===== src/rtl/ft6_stream_packer.sv =====
// Buffers 64-bit ADC words in a FIFO and streams each one to an FT601 bus as two 32-bit beats,
// low half first. Words that arrive while the FIFO is full are dropped, counted and flagged.
module ft6_stream_packer #(
  parameter int unsigned DEPTH = 16,
  parameter int unsigned AW    = 4
) (
  input  logic          ft6_clk,
  input  logic          rst,
  input  logic [63:0]   in_data,
  input  logic          in_valid,
  input  logic          ft6_txe_n,
  output logic [31:0]   ft6_data,
  output logic [3:0]    ft6_be,
  output logic          ft6_wr_n,
  output logic [AW:0]   fifo_level,
  output logic [15:0]   drop_cnt,
  output logic          overflow
);

  localparam int unsigned LW = AW + 1;

  localparam logic [1:0] ST_IDLE = 2'd0;
  localparam logic [1:0] ST_LOW  = 2'd1;
  localparam logic [1:0] ST_HIGH = 2'd2;

  logic [63:0]   r_mem [DEPTH];
  logic [AW-1:0] r_wptr;
  logic [AW-1:0] r_rptr;
  logic [LW-1:0] r_level;
  logic [15:0]   r_drop_cnt;
  logic          r_overflow;
  logic [1:0]    r_state;
  logic [31:0]   r_hold_hi;
  logic [31:0]   r_data;
  logic [3:0]    r_be;
  logic          r_wr_n;

  logic [1:0]    w_state_nxt;
  logic [31:0]   w_hold_nxt;
  logic [31:0]   w_data_nxt;
  logic [3:0]    w_be_nxt;
  logic          w_wr_n_nxt;
  logic          w_pop;
  logic          w_push;
  logic          w_drop;
  logic          w_empty;
  logic          w_full;
  logic          w_accept;
  logic [63:0]   w_head;

  assign w_head   = r_mem[r_rptr];
  assign w_empty  = (r_level == '0);
  assign w_full   = (r_level == LW'(DEPTH));
  assign w_accept = ~r_wr_n & ~ft6_txe_n;
  // A full FIFO still takes a word when the head leaves on the same edge.
  assign w_push   = in_valid & (~w_full | w_pop);
  assign w_drop   = in_valid & ~w_push;

  // Next-state and next-output logic for the bus side.
  always_comb begin
    w_state_nxt = r_state;
    w_hold_nxt  = r_hold_hi;
    w_data_nxt  = r_data;
    w_wr_n_nxt  = r_wr_n;
    w_pop       = 1'b0;
    case (r_state)
      ST_IDLE: begin
        if (!w_empty && !ft6_txe_n) begin
          w_pop       = 1'b1;
          w_hold_nxt  = w_head[63:32];
          w_data_nxt  = w_head[31:0];
          w_wr_n_nxt  = 1'b0;
          w_state_nxt = ST_LOW;
        end
      end
      ST_LOW: begin
        if (w_accept) begin
          w_data_nxt  = r_hold_hi;
          w_state_nxt = ST_HIGH;
        end
      end
      ST_HIGH: begin
        if (w_accept) begin
          if (!w_empty) begin
            w_pop       = 1'b1;
            w_hold_nxt  = w_head[63:32];
            w_data_nxt  = w_head[31:0];
            w_state_nxt = ST_LOW;
          end else begin
            w_wr_n_nxt  = 1'b1;
            w_data_nxt  = '0;
            w_state_nxt = ST_IDLE;
          end
        end
      end
      default: begin
        w_wr_n_nxt  = 1'b1;
        w_data_nxt  = '0;
        w_state_nxt = ST_IDLE;
      end
    endcase
    w_be_nxt = w_wr_n_nxt ? 4'h0 : 4'hF;
  end

  always_ff @(posedge ft6_clk or posedge rst) begin
    if (rst) begin
      r_state   <= ST_IDLE;
      r_hold_hi <= '0;
      r_data    <= '0;
      r_be      <= 4'h0;
      r_wr_n    <= 1'b1;
    end else begin
      r_state   <= w_state_nxt;
      r_hold_hi <= w_hold_nxt;
      r_data    <= w_data_nxt;
      r_be      <= w_be_nxt;
      r_wr_n    <= w_wr_n_nxt;
    end
  end

  // FIFO pointers, occupancy and drop accounting.
  always_ff @(posedge ft6_clk or posedge rst) begin
    if (rst) begin
      r_wptr     <= '0;
      r_rptr     <= '0;
      r_level    <= '0;
      r_drop_cnt <= '0;
      r_overflow <= 1'b0;
    end else begin
      if (w_push) r_wptr <= r_wptr + AW'(1);
      if (w_pop)  r_rptr <= r_rptr + AW'(1);
      case ({w_push, w_pop})
        2'b10:   r_level <= r_level + LW'(1);
        2'b01:   r_level <= r_level - LW'(1);
        default: r_level <= r_level;
      endcase
      if (w_drop) begin
        r_overflow <= 1'b1;
        if (r_drop_cnt != 16'hFFFF) r_drop_cnt <= r_drop_cnt + 16'd1;
      end
    end
  end

  always_ff @(posedge ft6_clk) begin
    if (w_push) r_mem[r_wptr] <= in_data;
  end

  assign ft6_data   = r_data;
  assign ft6_be     = r_be;
  assign ft6_wr_n   = r_wr_n;
  assign fifo_level = r_level;
  assign drop_cnt   = r_drop_cnt;
  assign overflow   = r_overflow;

endmodule

===== config.mk =====
export PLATFORM = ihp-sg13g2
export DESIGN_NAME = ft6_stream_packer
export DESIGN_NICKNAME = d
export VERILOG_FILES = /design/src/rtl/ft6_stream_packer.sv
export SDC_FILE = /design/constraint.sdc
export NUM_CORES = 1
export LEC_CHECK = 0
export BUFFER_PORTS_ARGS = -buffer_cell sg13g2_buf_4
export CELL_PAD_IN_SITES_DETAIL_PLACEMENT = 0
export CELL_PAD_IN_SITES_GLOBAL_PLACEMENT = 1
export CORE_MARGIN = 22
export CORE_UTILIZATION = 54
export DETAILED_ROUTE_END_ITERATION = 10
export GPL_TIMING_DRIVEN = 0
export PLACE_DENSITY = 0.88
export SYNTH_ARGS = -nofsm -noshare
export SYNTH_HDL_FRONTEND = slang
export SYNTH_SLANG_ARGS = --single-unit

===== constraint.sdc =====
create_clock -name ft6_clk -period 3 [get_ports ft6_clk]
set_clock_uncertainty 0.15 [all_clocks]
set_input_delay 0.15 -clock ft6_clk [delete_from_list [all_inputs] [get_ports ft6_clk]]
set_output_delay 0.15 -clock ft6_clk [all_outputs]
set_load 0.1 [all_outputs]

; ---- Yosys cells after proc, flatten, opt, wreduce, memory -nomap -nowiden
; Memories as Yosys holds them, arrays and structs flattened.
; Index checks and enable logic that the tools add are counted.
[classes]
addsub = 5
n_eq_ne = 10
mux = 26
bitwise = 8
reduce_logical = 10
[ops]
columns = operator, n
row1 = $mux W32, 7
row2 = $pmux W32 S3, 1
row3 = $pmux W32 S2, 1
row4 = $add A16 B1 Y16 const B, 1
row5 = $ne A16 B16 Y1 const B, 1
row6 = $pmux W5 S2, 1
row7 = $mux W1, 9
row8 = $add A4 B1 Y4 const B, 2
row9 = $ne A2 B2 Y1 const B, 4
row10 = $mux W2, 3
row11 = $pmux W2 S3, 1
row12 = $add A5 B1 Y5 const B, 1
row13 = $eq A5 B5 Y1 const B, 1
row14 = $logic_not A5 Y1, 1
row15 = $sub A5 B1 Y5 const B, 1
row16 = $eq A2 B1 Y1 const B, 2
row17 = $eq A2 B2 Y1 const B, 2
row18 = $mux W4, 1
row19 = $not A1 Y1, 4
row20 = $reduce_and A4 Y1, 1
row21 = $reduce_bool A2 Y1, 2
row22 = $and A1 B1 Y1, 3
row23 = $pmux W1 S3, 1
row24 = $reduce_and A3 Y1, 1
row25 = other kinds (6), 7
[totals]
reg_bits = 101
ram_bits = 1024
in_bits = 68
output_inout_bits = 59
memories = 1
[memory_table]
columns = name, words, width, read_ports, rd_clocked_by_memory_dff, write_ports, line_no
row1 = r_mem, 16, 64, 1, 0, 1, 26  ; logic [63:0] r_mem [DEPTH];

; ---- Longest topological paths before layout
; Gate-level depths: netlist of run 1.
[logic_depth]
ltp_word = 10
ltp_mapped = 12
mapped_depth_nobuf = 5

; ---- Worst setup path after synthesis of run 1
; Ideal clock, no wire load.
[synth_path]
path_kind = reg2reg
startpoint = register r_level[0] (netlist: fifo_level[0])
endpoint = memory r_mem[3][13]
setup_ns = 0.122
arrival_ns = 1.646
path_slack_ns = 1.082
path_stages_with_launch = 12
n_path_buf = 6
cell_sequence = dfrbpq_1 > buf_16 > nor4_2 > buf_8 > nand2_2 > o21ai_1 > buf_8 > nand2b_2 > buf_8 > buf_16 > buf_16 > mux2_1
[synth_between]
elab_chain_len = 9
word_cells_on_any_way = 13
classes_between = eq/ne: 1 / mux: 6 / bitwise: 3 / reduce/logical: 3
[synth_lines]
columns = element, line_no
row1 = "start, declared", 29  ; logic [LW-1:0] r_level;
row2 = "start signal, assigned", 133  ; 2'b10: r_level <= r_level + LW'(1);
row3 = "start signal, assigned", 134  ; 2'b01: r_level <= r_level - LW'(1);
row4 = "start signal, assigned", 135  ; default: r_level <= r_level;
row5 = $logic_not A5 Y1, 52  ; assign w_empty = (r_level == '0);
row6 = $logic_not A1 Y1, --
row7 = $logic_and A1 B1 Y1, 68  ; if (!w_empty && !ft6_txe_n) begin
row8 = $mux W1, 68
row9 = $pmux W1 S2, 66  ; case (r_state)
row10 = $or A1 B1 Y1 *, 56  ; assign w_push = in_valid & (~w_full | w_pop);
row11 = $and A1 B1 Y1 *, 56
row12 = $mux W1 *, 145  ; if (w_push) r_mem[r_wptr] <= in_data;
row13 = $mux W1 (not written as such) *, 145
row14 = "end, declared", 26
; Every way passes the cells marked *; elsewhere a longest branch is shown, timed or not.

; ---- Worst setup path after layout of run 1
[layout_path]
startpoint = register r_rptr[1]
endpoint = register r_data[25] (netlist: ft6_data[25])
[layout_between]
elab_chain_len = 4
word_cells_on_any_way = 5
classes_between = mux: 4 / memory: 1
[layout_lines]
columns = element, line_no
row1 = "start, declared", 28  ; logic [AW-1:0] r_rptr;
row2 = "start signal, assigned", 131  ; if (w_pop) r_rptr <= r_rptr + AW'(1);
row3 = $mem_v2 Z16 W64 *, --
row4 = $mux W32, 84  ; if (!w_empty) begin
row5 = $mux W32, 83  ; if (w_accept) begin
row6 = $pmux W32 S3 *, 66
row7 = "end signal, assigned", 115  ; r_data <= w_data_nxt;
row8 = "end, declared", 34  ; logic [31:0] r_data;
; Every way passes the cells marked *; elsewhere a longest branch is shown, timed or not. The select of a mux whose other input is x is not followed.
; A chain may end at the register's enable or synchronous reset.

==> impl_metrics.csv, run 1 <==
group,metric,value,unit
grt,grt_use_total,0.125,
finish,diodes,0,
worst_setup_path,slowest_delay,0.47,ns
run_status,violations,"fanout limit",
worst_setup_path,cp_data_arrival_time,3.02,ns
run_status,status,"complete, but fails checks",
power_and_ir_drop,powerDensity,570,nW/um^2
floorplanning,rows,110,
route,routed_wl,207,mm
floorplanning,die_h,461,um
timing,finalCritPeriodShare,0.961,
grt,grt_pass1_wl,290,mm
worst_hold_path,holdCritPathClass,"flop to flop",
finish,drive_gt1_frac,0.0966,
route,vias,30645,
finish,design_area,114000,um^2
timing,tightest_slew,0.698,ns
timing,drv_slew,0,
yosys,yosys_most_used_dff,"dfrbpq_1",
power_and_ir_drop,seq_power_share,0.496,
timing,drv_fanout,1,
clock_network,cts_tree,"done",
power_and_ir_drop,comb_power_share,0.280,
worst_setup_path,cp_top_family,"buffers and inverters",
worst_setup_path,worst_setup_path_start_kind,"flop",
worst_setup_path,cpMostUsedCell,"buf_1",
power_and_ir_drop,netSwitchingPower,15.1,mW
place,place.gp.congestion,0.465,
timing,relSlewSlack,0.721,
route,routedWlPerCell,43.1,um
finish,final_common_cell,"mux2_1",
worst_setup_path,cp-end-kind,"flop",
worst_setup_path,path_max_fanout,8,
place,dpl_cell_area,104000,um^2
yosys,synth.distinct_cells,37,
route,routed-wl-metal3,93.0,mm
floorplanning,start_util,0.542,
finish,area_growth,22.0,%
finish,layout_common_cells,"1123 x mux2_1, 1122 x dfrbpq_1, 1024 x tiehi",
timing,rsz0062_at_grt,"false",
floorplanning,die_w,461,um
place,numPortBuffers,60,
yosys,synth-seq-cells,1122,
floorplanning,taps,0,
clock_network,clk_latency,0.42,ns
timing,fmax,347,MHz
route,route.detailed.drc,0,
yosys,synth_warnings,1,
route,dr.pass1.iters,5,
route,detail-route-antenna-nets,0,
finish,fin_nets,4857,
route,metal2_length,106,mm
yosys,synth.avg_cell_area,29.6,um^2
grt,grt_max_degree,17,
power_and_ir_drop,p_leak,4660,nW
timing,finalHoldViolations,0,
floorplanning,io_pins,127,
place,dp_hpwl,158,mm
worst_setup_path,cpMaxStageDelayCell,"buf_1",
clock_network,clkSlewWorstSetupHoldPaths,0.02,ns
yosys,ys_seq_area_frac,0.586,
route,drt_iter0_markers,1735,
power_and_ir_drop,p_clk_frac,0.224,
flow_run,max_cap_viol_count,0,
finish,utilization,0.661,
power_and_ir_drop,ir_drop,0.00797,V
timing,period_needed,2.88,ns
worst_setup_path,crit_required,3.14,ns
clock_network,clockBufferDepth,4,
floorplanning,coreArea,173000,um^2
clock_network,clock_sinks,1122,
power_and_ir_drop,swShare,0.231,
power_and_ir_drop,power,65.2,mW
yosys,syn_inst,3172,
clock_network,htree_levels,5,
floorplanning,die_area,212000,um^2
route,route.metal4.wl,7.55,mm
worst_setup_path,path_class,"flop to flop",
timing,holdWs,0.154,ns
route,viasPerCell,6.38,
timing,setup_violations,0,
power_and_ir_drop,internal_power,50.1,mW
worst_setup_path,crit_buf_inv,6,
clock_network,cts-root-buf,"buf_16",
grt,grt-ovfl-total,0,
worst_setup_path,crit_chain,"buf_4 -> buf_1 -> buf_2 -> buf_1 -> buf_1 -> buf_1 -> mux2_1 -> a22oi_1 -> nand2_1",
grt,grt_pass1_vias,32356,
grt,grt_antenna_before_repair,0,
clock_network,cts_buffers,190,
yosys,synth_area,93800,um^2
==> metal layers <==
layer / GRT usage / share of wire / vias to the layer above
Metal2: 0.298 / 0.51 / 14734
Metal1: - / - / 15140
Metal3: 0.204 / 0.45 / 758
Metal4: 0.00509 / 0.036 / 13
Metal5: 0.00127 / 0.0029 / -
==> worst paths after layout <==
path / startpoint / to / slack [ns] / cells past startpoint
worst max register to register: r_rptr[1] / ft6_data[25] / 0.12 / 9
worst min-delay path: drop_cnt[3] / drop_cnt[3] / 0.15 / 1
worst min register to register: drop_cnt[3] / drop_cnt[3] / 0.15 / 1
max in group asynchronous: rst / r_state[0] / 1.24 / 8
worst max-delay path: r_rptr[1] / ft6_data[25] / 0.12 / 9
min in group asynchronous: rst / ft6_data[25] / 0.21 / 3
==> flip-flops by register name, indices dropped and copies added (netlist names) <==
signal,flops
drop_cnt,16
fifo_level,5
ft6_be,1
ft6_data,32
ft6_wr_n,1
overflow,1
r_hold_hi,32
r_mem,1024
r_rptr,4
r_state,2
r_wptr,4
==> through the flow <==
step	setup WS, ns	instances	TNS [ns]
after CTS	0.102	4801	0
after detailed placement	0.149	4531	0
final	0.117	4801	0
after floorplan	0.804	4195	0
after global placement	-0.478	4255	-35.70
after global routing	0.00241	4801	0
==> area by class of cell <==
cell class / instances / area, um^2
sequential: 1122 / 55000
clock buffer: 204 / 9250
buffer: 381 / 4900
fill: 7237 / 58700
multi-input combinational: 1661 / 33900
tie: 1024 / 7430
timing repair buffer: 402 / 3950
inverter: 7 / 38.1
==> synth_stat cells, types with 3 or more instances <==
master	instances	area, um^2
a22oi_1	60	651
nand2_1	57	414
nand3_1	21	191
buf_2	54	490
nor2b_1	4	36.3
nor2_1	9	65.3
mux4_1	288	11000
and2_1	9	81.6
nor2_2	11	120
xor2_1	4	58.1
and4_1	3	43.5
nand4_1	5	54.4
nand2b_1	8	72.6
a21oi_1	8	72.6
buf_1	201	1460
buf_8	96	2260
mux2_1	1123	20400
xnor2_1	18	261
nand3b_1	3	38.1
buf_4	22	319
inv_1	7	38.1
nor3_1	4	36.3
buf_16	8	363
dfrbpq_1	1122	55000
o21ai_1	11	99.8
==> power groups by stage <==
stage	logic (mW)	registers, mW	clock network (mW)
after floorplan	12.8	32.1	0
after global placement	17.1	32.2	0
after detailed placement	18.0	32.4	0
after CTS	18.2	32.3	14.6
after global routing	19.2	32.8	15.2
final	18.2	32.3	14.6
==> timing repair <==
action | CTS | global route
setup buffers | 0 | 0
gates resized for setup | 0 | 0
hold buffers | 66 | 0
hold endpoints to repair | 521 | 0
==> cell families (layout without fill, tap and decap cells) <==
logic type,after synthesis,in the layout,share of synthesized area
AOI/OAI and AO/OA,82,82,0.00923
muxes,1411,1411,0.334
and+or+nand+nor,146,146,0.0140
other,1,1024,0.0000774
xor gates and xnor gates,22,22,0.00341
DFF,1122,1122,0.586
buffers and inverters,388,994,0.0526
(Power assumes the default switching activity.)
==> inputs of run 2 (changes only) <==
--- a/config.mk
+++ b/config.mk
@@ -8,7 +8,7 @@
 export BUFFER_PORTS_ARGS = -buffer_cell sg13g2_buf_4
 export CELL_PAD_IN_SITES_DETAIL_PLACEMENT = 0
 export CELL_PAD_IN_SITES_GLOBAL_PLACEMENT = 1
-export CORE_MARGIN = 22
+export CORE_MARGIN = 20
 export CORE_UTILIZATION = 54
 export DETAILED_ROUTE_END_ITERATION = 10
 export GPL_TIMING_DRIVEN = 0
==> run 2 against run 1 <==
The flow still finishes with violations (fanout limit). Hold slack got worse by 0.010 ns. Clock power about the same. Register-to-register slack improved by 0.05 ns. Die area decreased by 1.7%. Final area about the same. Utilization increased by 0.61 points. Wire length decreased by 1.5%. Largest power group unchanged. Highest routed layer unchanged.
==> impl_metrics.csv, run 2 (synthesis gave the netlist of run 1 again) <==
group,metric,value,unit
grt,grt-ovfl-total,0,
power_and_ir_drop,ir_drop,0.0153,V
worst_setup_path,cpMostUsedCell,"buf_1",
floorplanning,rows,109,
worst_setup_path,crit_chain,"buf_4 -> buf_1 -> buf_2 -> buf_1 -> buf_1 -> buf_1 -> mux2_1 -> a22oi_1 -> nand2_1",
place,place_ws,0.109,ns
timing,fmax,353,MHz
run_status,status,"complete, but fails checks",
route,vias,30559,
finish,final_cells,4802,
timing,relSlewSlack,0.731,
timing,drv_slew,0,
floorplanning,die_w,457,um
finish,area_growth,22.0,%
timing,period_needed,2.84,ns
clock_network,htree_levels,5,
timing,finalHoldViolations,0,
route,routed_wl,204,mm
finish,fillers,7125,
timing,finalCritPeriodShare,0.945,
clock_network,clkSlewWorstSetupHoldPaths,0.02,ns
place,dpl_cell_area,104000,um^2
timing,worst_slack,0.164,ns
grt,grt_max_degree,17,
worst_setup_path,crit_required,3.14,ns
finish,layout_common_cells,"1123 x mux2_1, 1122 x dfrbpq_1, 1024 x tiehi",
place,place.gp.congestion,0.469,
flow_run,max_cap_viol_count,0,
floorplanning,taps,0,
grt,grt_antenna_before_repair,1,
worst_setup_path,slowest_delay,0.44,ns
power_and_ir_drop,p_leak,4560,nW
worst_setup_path,cpMaxStageDelayCell,"buf_1",
clock_network,clk_latency,0.42,ns
route,detail-route-antenna-nets,0,
route,route.detailed.drc,0,
place,place_inst,4532,
finish,final_common_cell,"mux2_1",
grt,grt_pass1_wl,287,mm
floorplanning,start_util,0.547,
timing,tns,0,ns
floorplanning,die_area,209000,um^2
clock_network,cts_tree,"done",
clock_network,cts-root-buf,"buf_16",
floorplanning,coreArea,171000,um^2
run_status,violations,"fanout limit",
timing,setup_violations,0,
route,routedWlPerCell,42.4,um
place,numPortBuffers,60,
worst_setup_path,cp-end-kind,"flop",
route,dr.pass1.iters,5,
clock_network,cts_buffers,190,
timing,tightest_slew,0.675,ns
worst_setup_path,path_max_fanout,8,
floorplanning,io_pins,127,
finish,drive_gt1_frac,0.0968,
worst_setup_path,crit_buf_inv,6,
place,dp_hpwl,156,mm
floorplanning,die_h,457,um
timing,rsz0062_at_grt,"false",
worst_setup_path,worst_setup_path_start_kind,"flop",
finish,diodes,0,
finish,utilization,0.667,
route,drt_iter0_markers,1670,
power_and_ir_drop,powerDensity,569,nW/um^2
route,viasPerCell,6.36,
worst_setup_path,cp_data_arrival_time,2.98,ns
timing,drv_fanout,1,
worst_setup_path,cp_top_family,"buffers and inverters",
timing,holdWs,0.144,ns
clock_network,postCtsSetupBuffers,0,
grt,grt_pass1_vias,32270,
finish,regMostFlops,"r_mem",
finish,largest_reg_flops,1024,
power_and_ir_drop,power,65.1,mW
clock_network,clock_sinks,1122,
grt,grt_use_total,0.124,
worst_hold_path,holdCritPathClass,"flop to flop",
worst_setup_path,path_class,"flop to flop",
clock_network,clockBufferDepth,4,
finish,design_area,114000,um^2
finish,fin_nets,4858,
run 2: changes by cell type in the layout (fill, tap and decap cells not counted), sizes merged:
cell,before,now
buf,921,922
run 2: per-layer routing:
metal,vias up,share of wire,wire [um],global-route usage
Metal1,15160,-,-,-
Metal2,14748,0.52,106000,0.300
Metal3,643,0.45,91600,0.202
Metal4,8,0.029,5970,0.00276
Metal5,-,0.00028,57,0
run 2: where the power goes:
group	switching, mW	total (mW)	internal [mW]
Combinational	7.75	18.2	10.5
Clock	4.73	14.6	9.89
Sequential	2.53	32.3	29.8
run 2: path summary, 6_finish.rpt:
kind / from / endpoint / slack, ns / cells after the start
worst max-delay path: r_rptr[1] / ft6_data[1] / 0.16 / 9
worst min-delay path: drop_cnt[10] / drop_cnt[10] / 0.14 / 1
worst max register to register: r_rptr[1] / ft6_data[1] / 0.16 / 9
worst min register to register: drop_cnt[10] / drop_cnt[10] / 0.14 / 1
max in group asynchronous: rst / fifo_level[0] / 1.22 / 8
min in group asynchronous: rst / ft6_data[25] / 0.22 / 3
run 2: worst reg2reg max path, stage delays in order (launching register included):
cell      delay, ns
dfrbpq_1       0.17
buf_4          0.10
buf_1          0.43
buf_2          0.23
buf_1          0.40
buf_1          0.33
buf_1          0.44
mux2_1         0.28
a22oi_1        0.11
nand2_1        0.07
run 2: final cells by class:
class                      count  area (um^2)  share of cell area
multi-input combinational   1661        33900               0.296
clock buffer                 204         9250              0.0809
tie                         1024         7430              0.0650
timing repair buffer         403         3960              0.0346
inverter                       7         38.1            0.000333
sequential                  1122        55000               0.480
buffer                       381         4900              0.0428
run 2: timing repair:
action,in CTS,in global routing
gates resized for setup,0,1
hold buffers,66,0
hold endpoints to repair,521,0
endpoints found under the setup margin,0,3
==> inputs of run 3 (changes only) <==
--- a/config.mk
+++ b/config.mk
@@ -6,13 +6,14 @@
 export NUM_CORES = 1
 export LEC_CHECK = 0
 export BUFFER_PORTS_ARGS = -buffer_cell sg13g2_buf_4
+export CAP_MARGIN = 0
 export CELL_PAD_IN_SITES_DETAIL_PLACEMENT = 0
 export CELL_PAD_IN_SITES_GLOBAL_PLACEMENT = 1
 export CORE_MARGIN = 20
-export CORE_UTILIZATION = 54
+export CORE_UTILIZATION = 49
 export DETAILED_ROUTE_END_ITERATION = 10
 export GPL_TIMING_DRIVEN = 0
-export PLACE_DENSITY = 0.88
+export PLACE_DENSITY = 0.84
 export SYNTH_ARGS = -nofsm -noshare
 export SYNTH_HDL_FRONTEND = slang
 export SYNTH_SLANG_ARGS = --single-unit
==> constraint.sdc (replaced) <==
create_clock -name ft6_clk -period 2.4 [get_ports ft6_clk]
set_clock_uncertainty 0.15 [all_clocks]
set_input_delay 0.12 -clock ft6_clk [delete_from_list [all_inputs] [get_ports ft6_clk]]
set_output_delay 0.12 -clock ft6_clk [all_outputs]
set_load 0.1 [all_outputs]
==> run 3 against run 2 <==
The flow still finishes with violations (fanout limit). Register-to-register slack got worse by 0.08 ns. Setup slack got worse by 0.085 ns. Global-route usage fell by 0.84 points. Sequential power rose by 25%. First-iteration DRC count rose by 1.6%. Via count fell by 0.94%. Non-clock buffer count rose by 1. Total power rose by 25%. Critical endpoint is now ft6_data[8].
==> impl_metrics.csv, run 3 (synthesis gave the netlist of run 1 again) <==
group,metric,value,unit
worst_setup_path,path_max_fanout,8,
grt,grt_max_degree,17,
clock_network,cts-root-buf,"buf_16",
route,vias,30273,
clock_network,cts_buffers,190,
route,detail-route-antenna-nets,0,
place,place.gp.congestion,0.466,
grt,grt_use_total,0.116,
route,dr.pass1.iters,5,
worst_setup_path,cpMostUsedCell,"buf_1",
grt,grt_pass1_vias,32629,
floorplanning,die_area,228000,um^2
timing,relSlewSlack,0.737,
floorplanning,io_pins,127,
timing,holdWs,0.148,ns
worst_setup_path,crit_buf_inv,7,
place,place_inst,4531,
worst_setup_path,cp-end-kind,"flop",
timing,period_needed,2.32,ns
timing,tightest_slew,0.660,ns
floorplanning,rows,115,
finish,final_cells,4803,
grt,top_usage_layer,"Metal2",
clock_network,cts_tree,"done",
timing,fmax,431,MHz
grt,grt_pass1_wl,292,mm
power_and_ir_drop,ir_drop,0.0180,V
place,numPortBuffers,60,
timing,drv_slew,0,
power_and_ir_drop,power,81.6,mW
timing,finalHoldViolations,0,
flow_run,max_cap_viol_count,0,
finish,final_common_cell,"mux2_1",
worst_setup_path,path_class,"flop to flop",
route,routedWlPerCell,43.2,um
timing,finalCritPeriodShare,0.967,
clock_network,htree_levels,5,
clock_network,clkSlewWorstSetupHoldPaths,0.02,ns
floorplanning,taps,0,
floorplanning,die_h,477,um
worst_setup_path,slowest_delay,0.31,ns
route,routed_wl,207,mm
clock_network,clock_sinks,1122,
worst_setup_path,cpMaxStageDelayCell,"buf_1",
finish,regMostFlops,"r_mem",
worst_setup_path,cp_data_arrival_time,2.46,ns
grt,grtUsagemetal4,0.00370,
worst_hold_path,holdCritPathClass,"flop to flop",
grt,grt_antenna_before_repair,3,
route,route.detailed.drc,0,
worst_setup_path,crit_chain,"buf_16 -> nor4_2 -> buf_8 -> a221oi_1 -> buf_1 -> and2_1 -> buf_2 -> buf_1 -> buf_2 -> buf_1 -> a22oi_1 -> nand2_1",
run_status,status,"complete, but fails checks",
floorplanning,die_w,477,um
finish,layout_common_cells,"1123 x mux2_1, 1122 x dfrbpq_1, 1024 x tiehi",
grt,grt-ovfl-total,0,
clock_network,clockBufferDepth,4,
route,drt_iter0_markers,1696,
finish,drive_gt1_frac,0.118,
finish,area_growth,22.3,%
finish,diodes,0,
place,dp_hpwl,159,mm
floorplanning,coreArea,190000,um^2
clock_network,clk_latency,0.42,ns
timing,drv_fanout,1,
finish,fin_nets,4859,
timing,tns,0,ns
worst_setup_path,worst_setup_path_start_kind,"flop",
run_status,violations,"fanout limit",
worst_setup_path,cp_top_family,"buffers and inverters",
worst_setup_path,crit_required,2.54,ns
route,viasPerCell,6.30,
grt,metal2_usage,0.274,
timing,setup_violations,0,
floorplanning,start_util,0.494,
power_and_ir_drop,p_leak,5700,nW
finish,utilization,0.604,
timing,rsz0062_at_grt,"false",
finish,largest_reg_flops,1024,
power_and_ir_drop,powerDensity,711,nW/um^2
grt,metal3_usage,0.193,
-- run 3: timing repair --
item | in CTS | in global routing
pin swaps | 1 | 0
gates resized for setup | 49 | 59
hold buffers | 66 | 0
endpoints found under the hold margin | 525 | 0
gates cloned | 0 | 0
setup buffers | 2 | 0
setup endpoints to repair | 668 | 419
-- run 3: per-stage QoR --
stage               worst slack (ns)  cell area [um^2]
global route                 0.00155            115000
CTS                          0.00310            115000
global placement               -1.09            102000
finish                        0.0791            115000
floorplan                      0.234            101000
detailed placement            -0.495            104000
-- run 3: final cells by class --
class / count / area [um^2]
Buffer: 381 / 4900
Inverter: 7 / 38.1
Sequential cell: 1122 / 55000
Clock buffer: 204 / 9250
Multi-Input combinational cell: 1661 / 33900
Fill cell: 8544 / 75200
Tie cell: 1024 / 7430
Timing Repair Buffer: 404 / 4210
-- run 3: worst paths after layout --
| path | cells past startpoint | from | to | slack (ns) |
|---|---|---|---|---|
| setup / recovery | 12 | fifo_level[0] | ft6_data[8] | 0.08 |
| hold / removal | 1 | drop_cnt[10] | drop_cnt[10] | 0.15 |
| setup reg to reg | 12 | fifo_level[0] | ft6_data[8] | 0.08 |
| hold reg to reg | 1 | drop_cnt[10] | drop_cnt[10] | 0.15 |
| max in group asynchronous | 7 | rst | overflow | 0.78 |
| min in group asynchronous | 3 | rst | ft6_data[25] | 0.35 |
-- run 3: where the power goes --
group          internal [mW]  switching [mW]  total (mW)
Combinational           13.1            9.79        22.8
Clock                   12.4            5.97        18.3
Sequential              37.2            3.15        40.4
Total                   62.6            18.9        81.6
-- run 3: layer usage --
layer,vias up,wire (um)
Metal5,-,90
Metal4,10,5880
Metal3,604,94500
Metal2,14526,107000
Metal1,15133,-
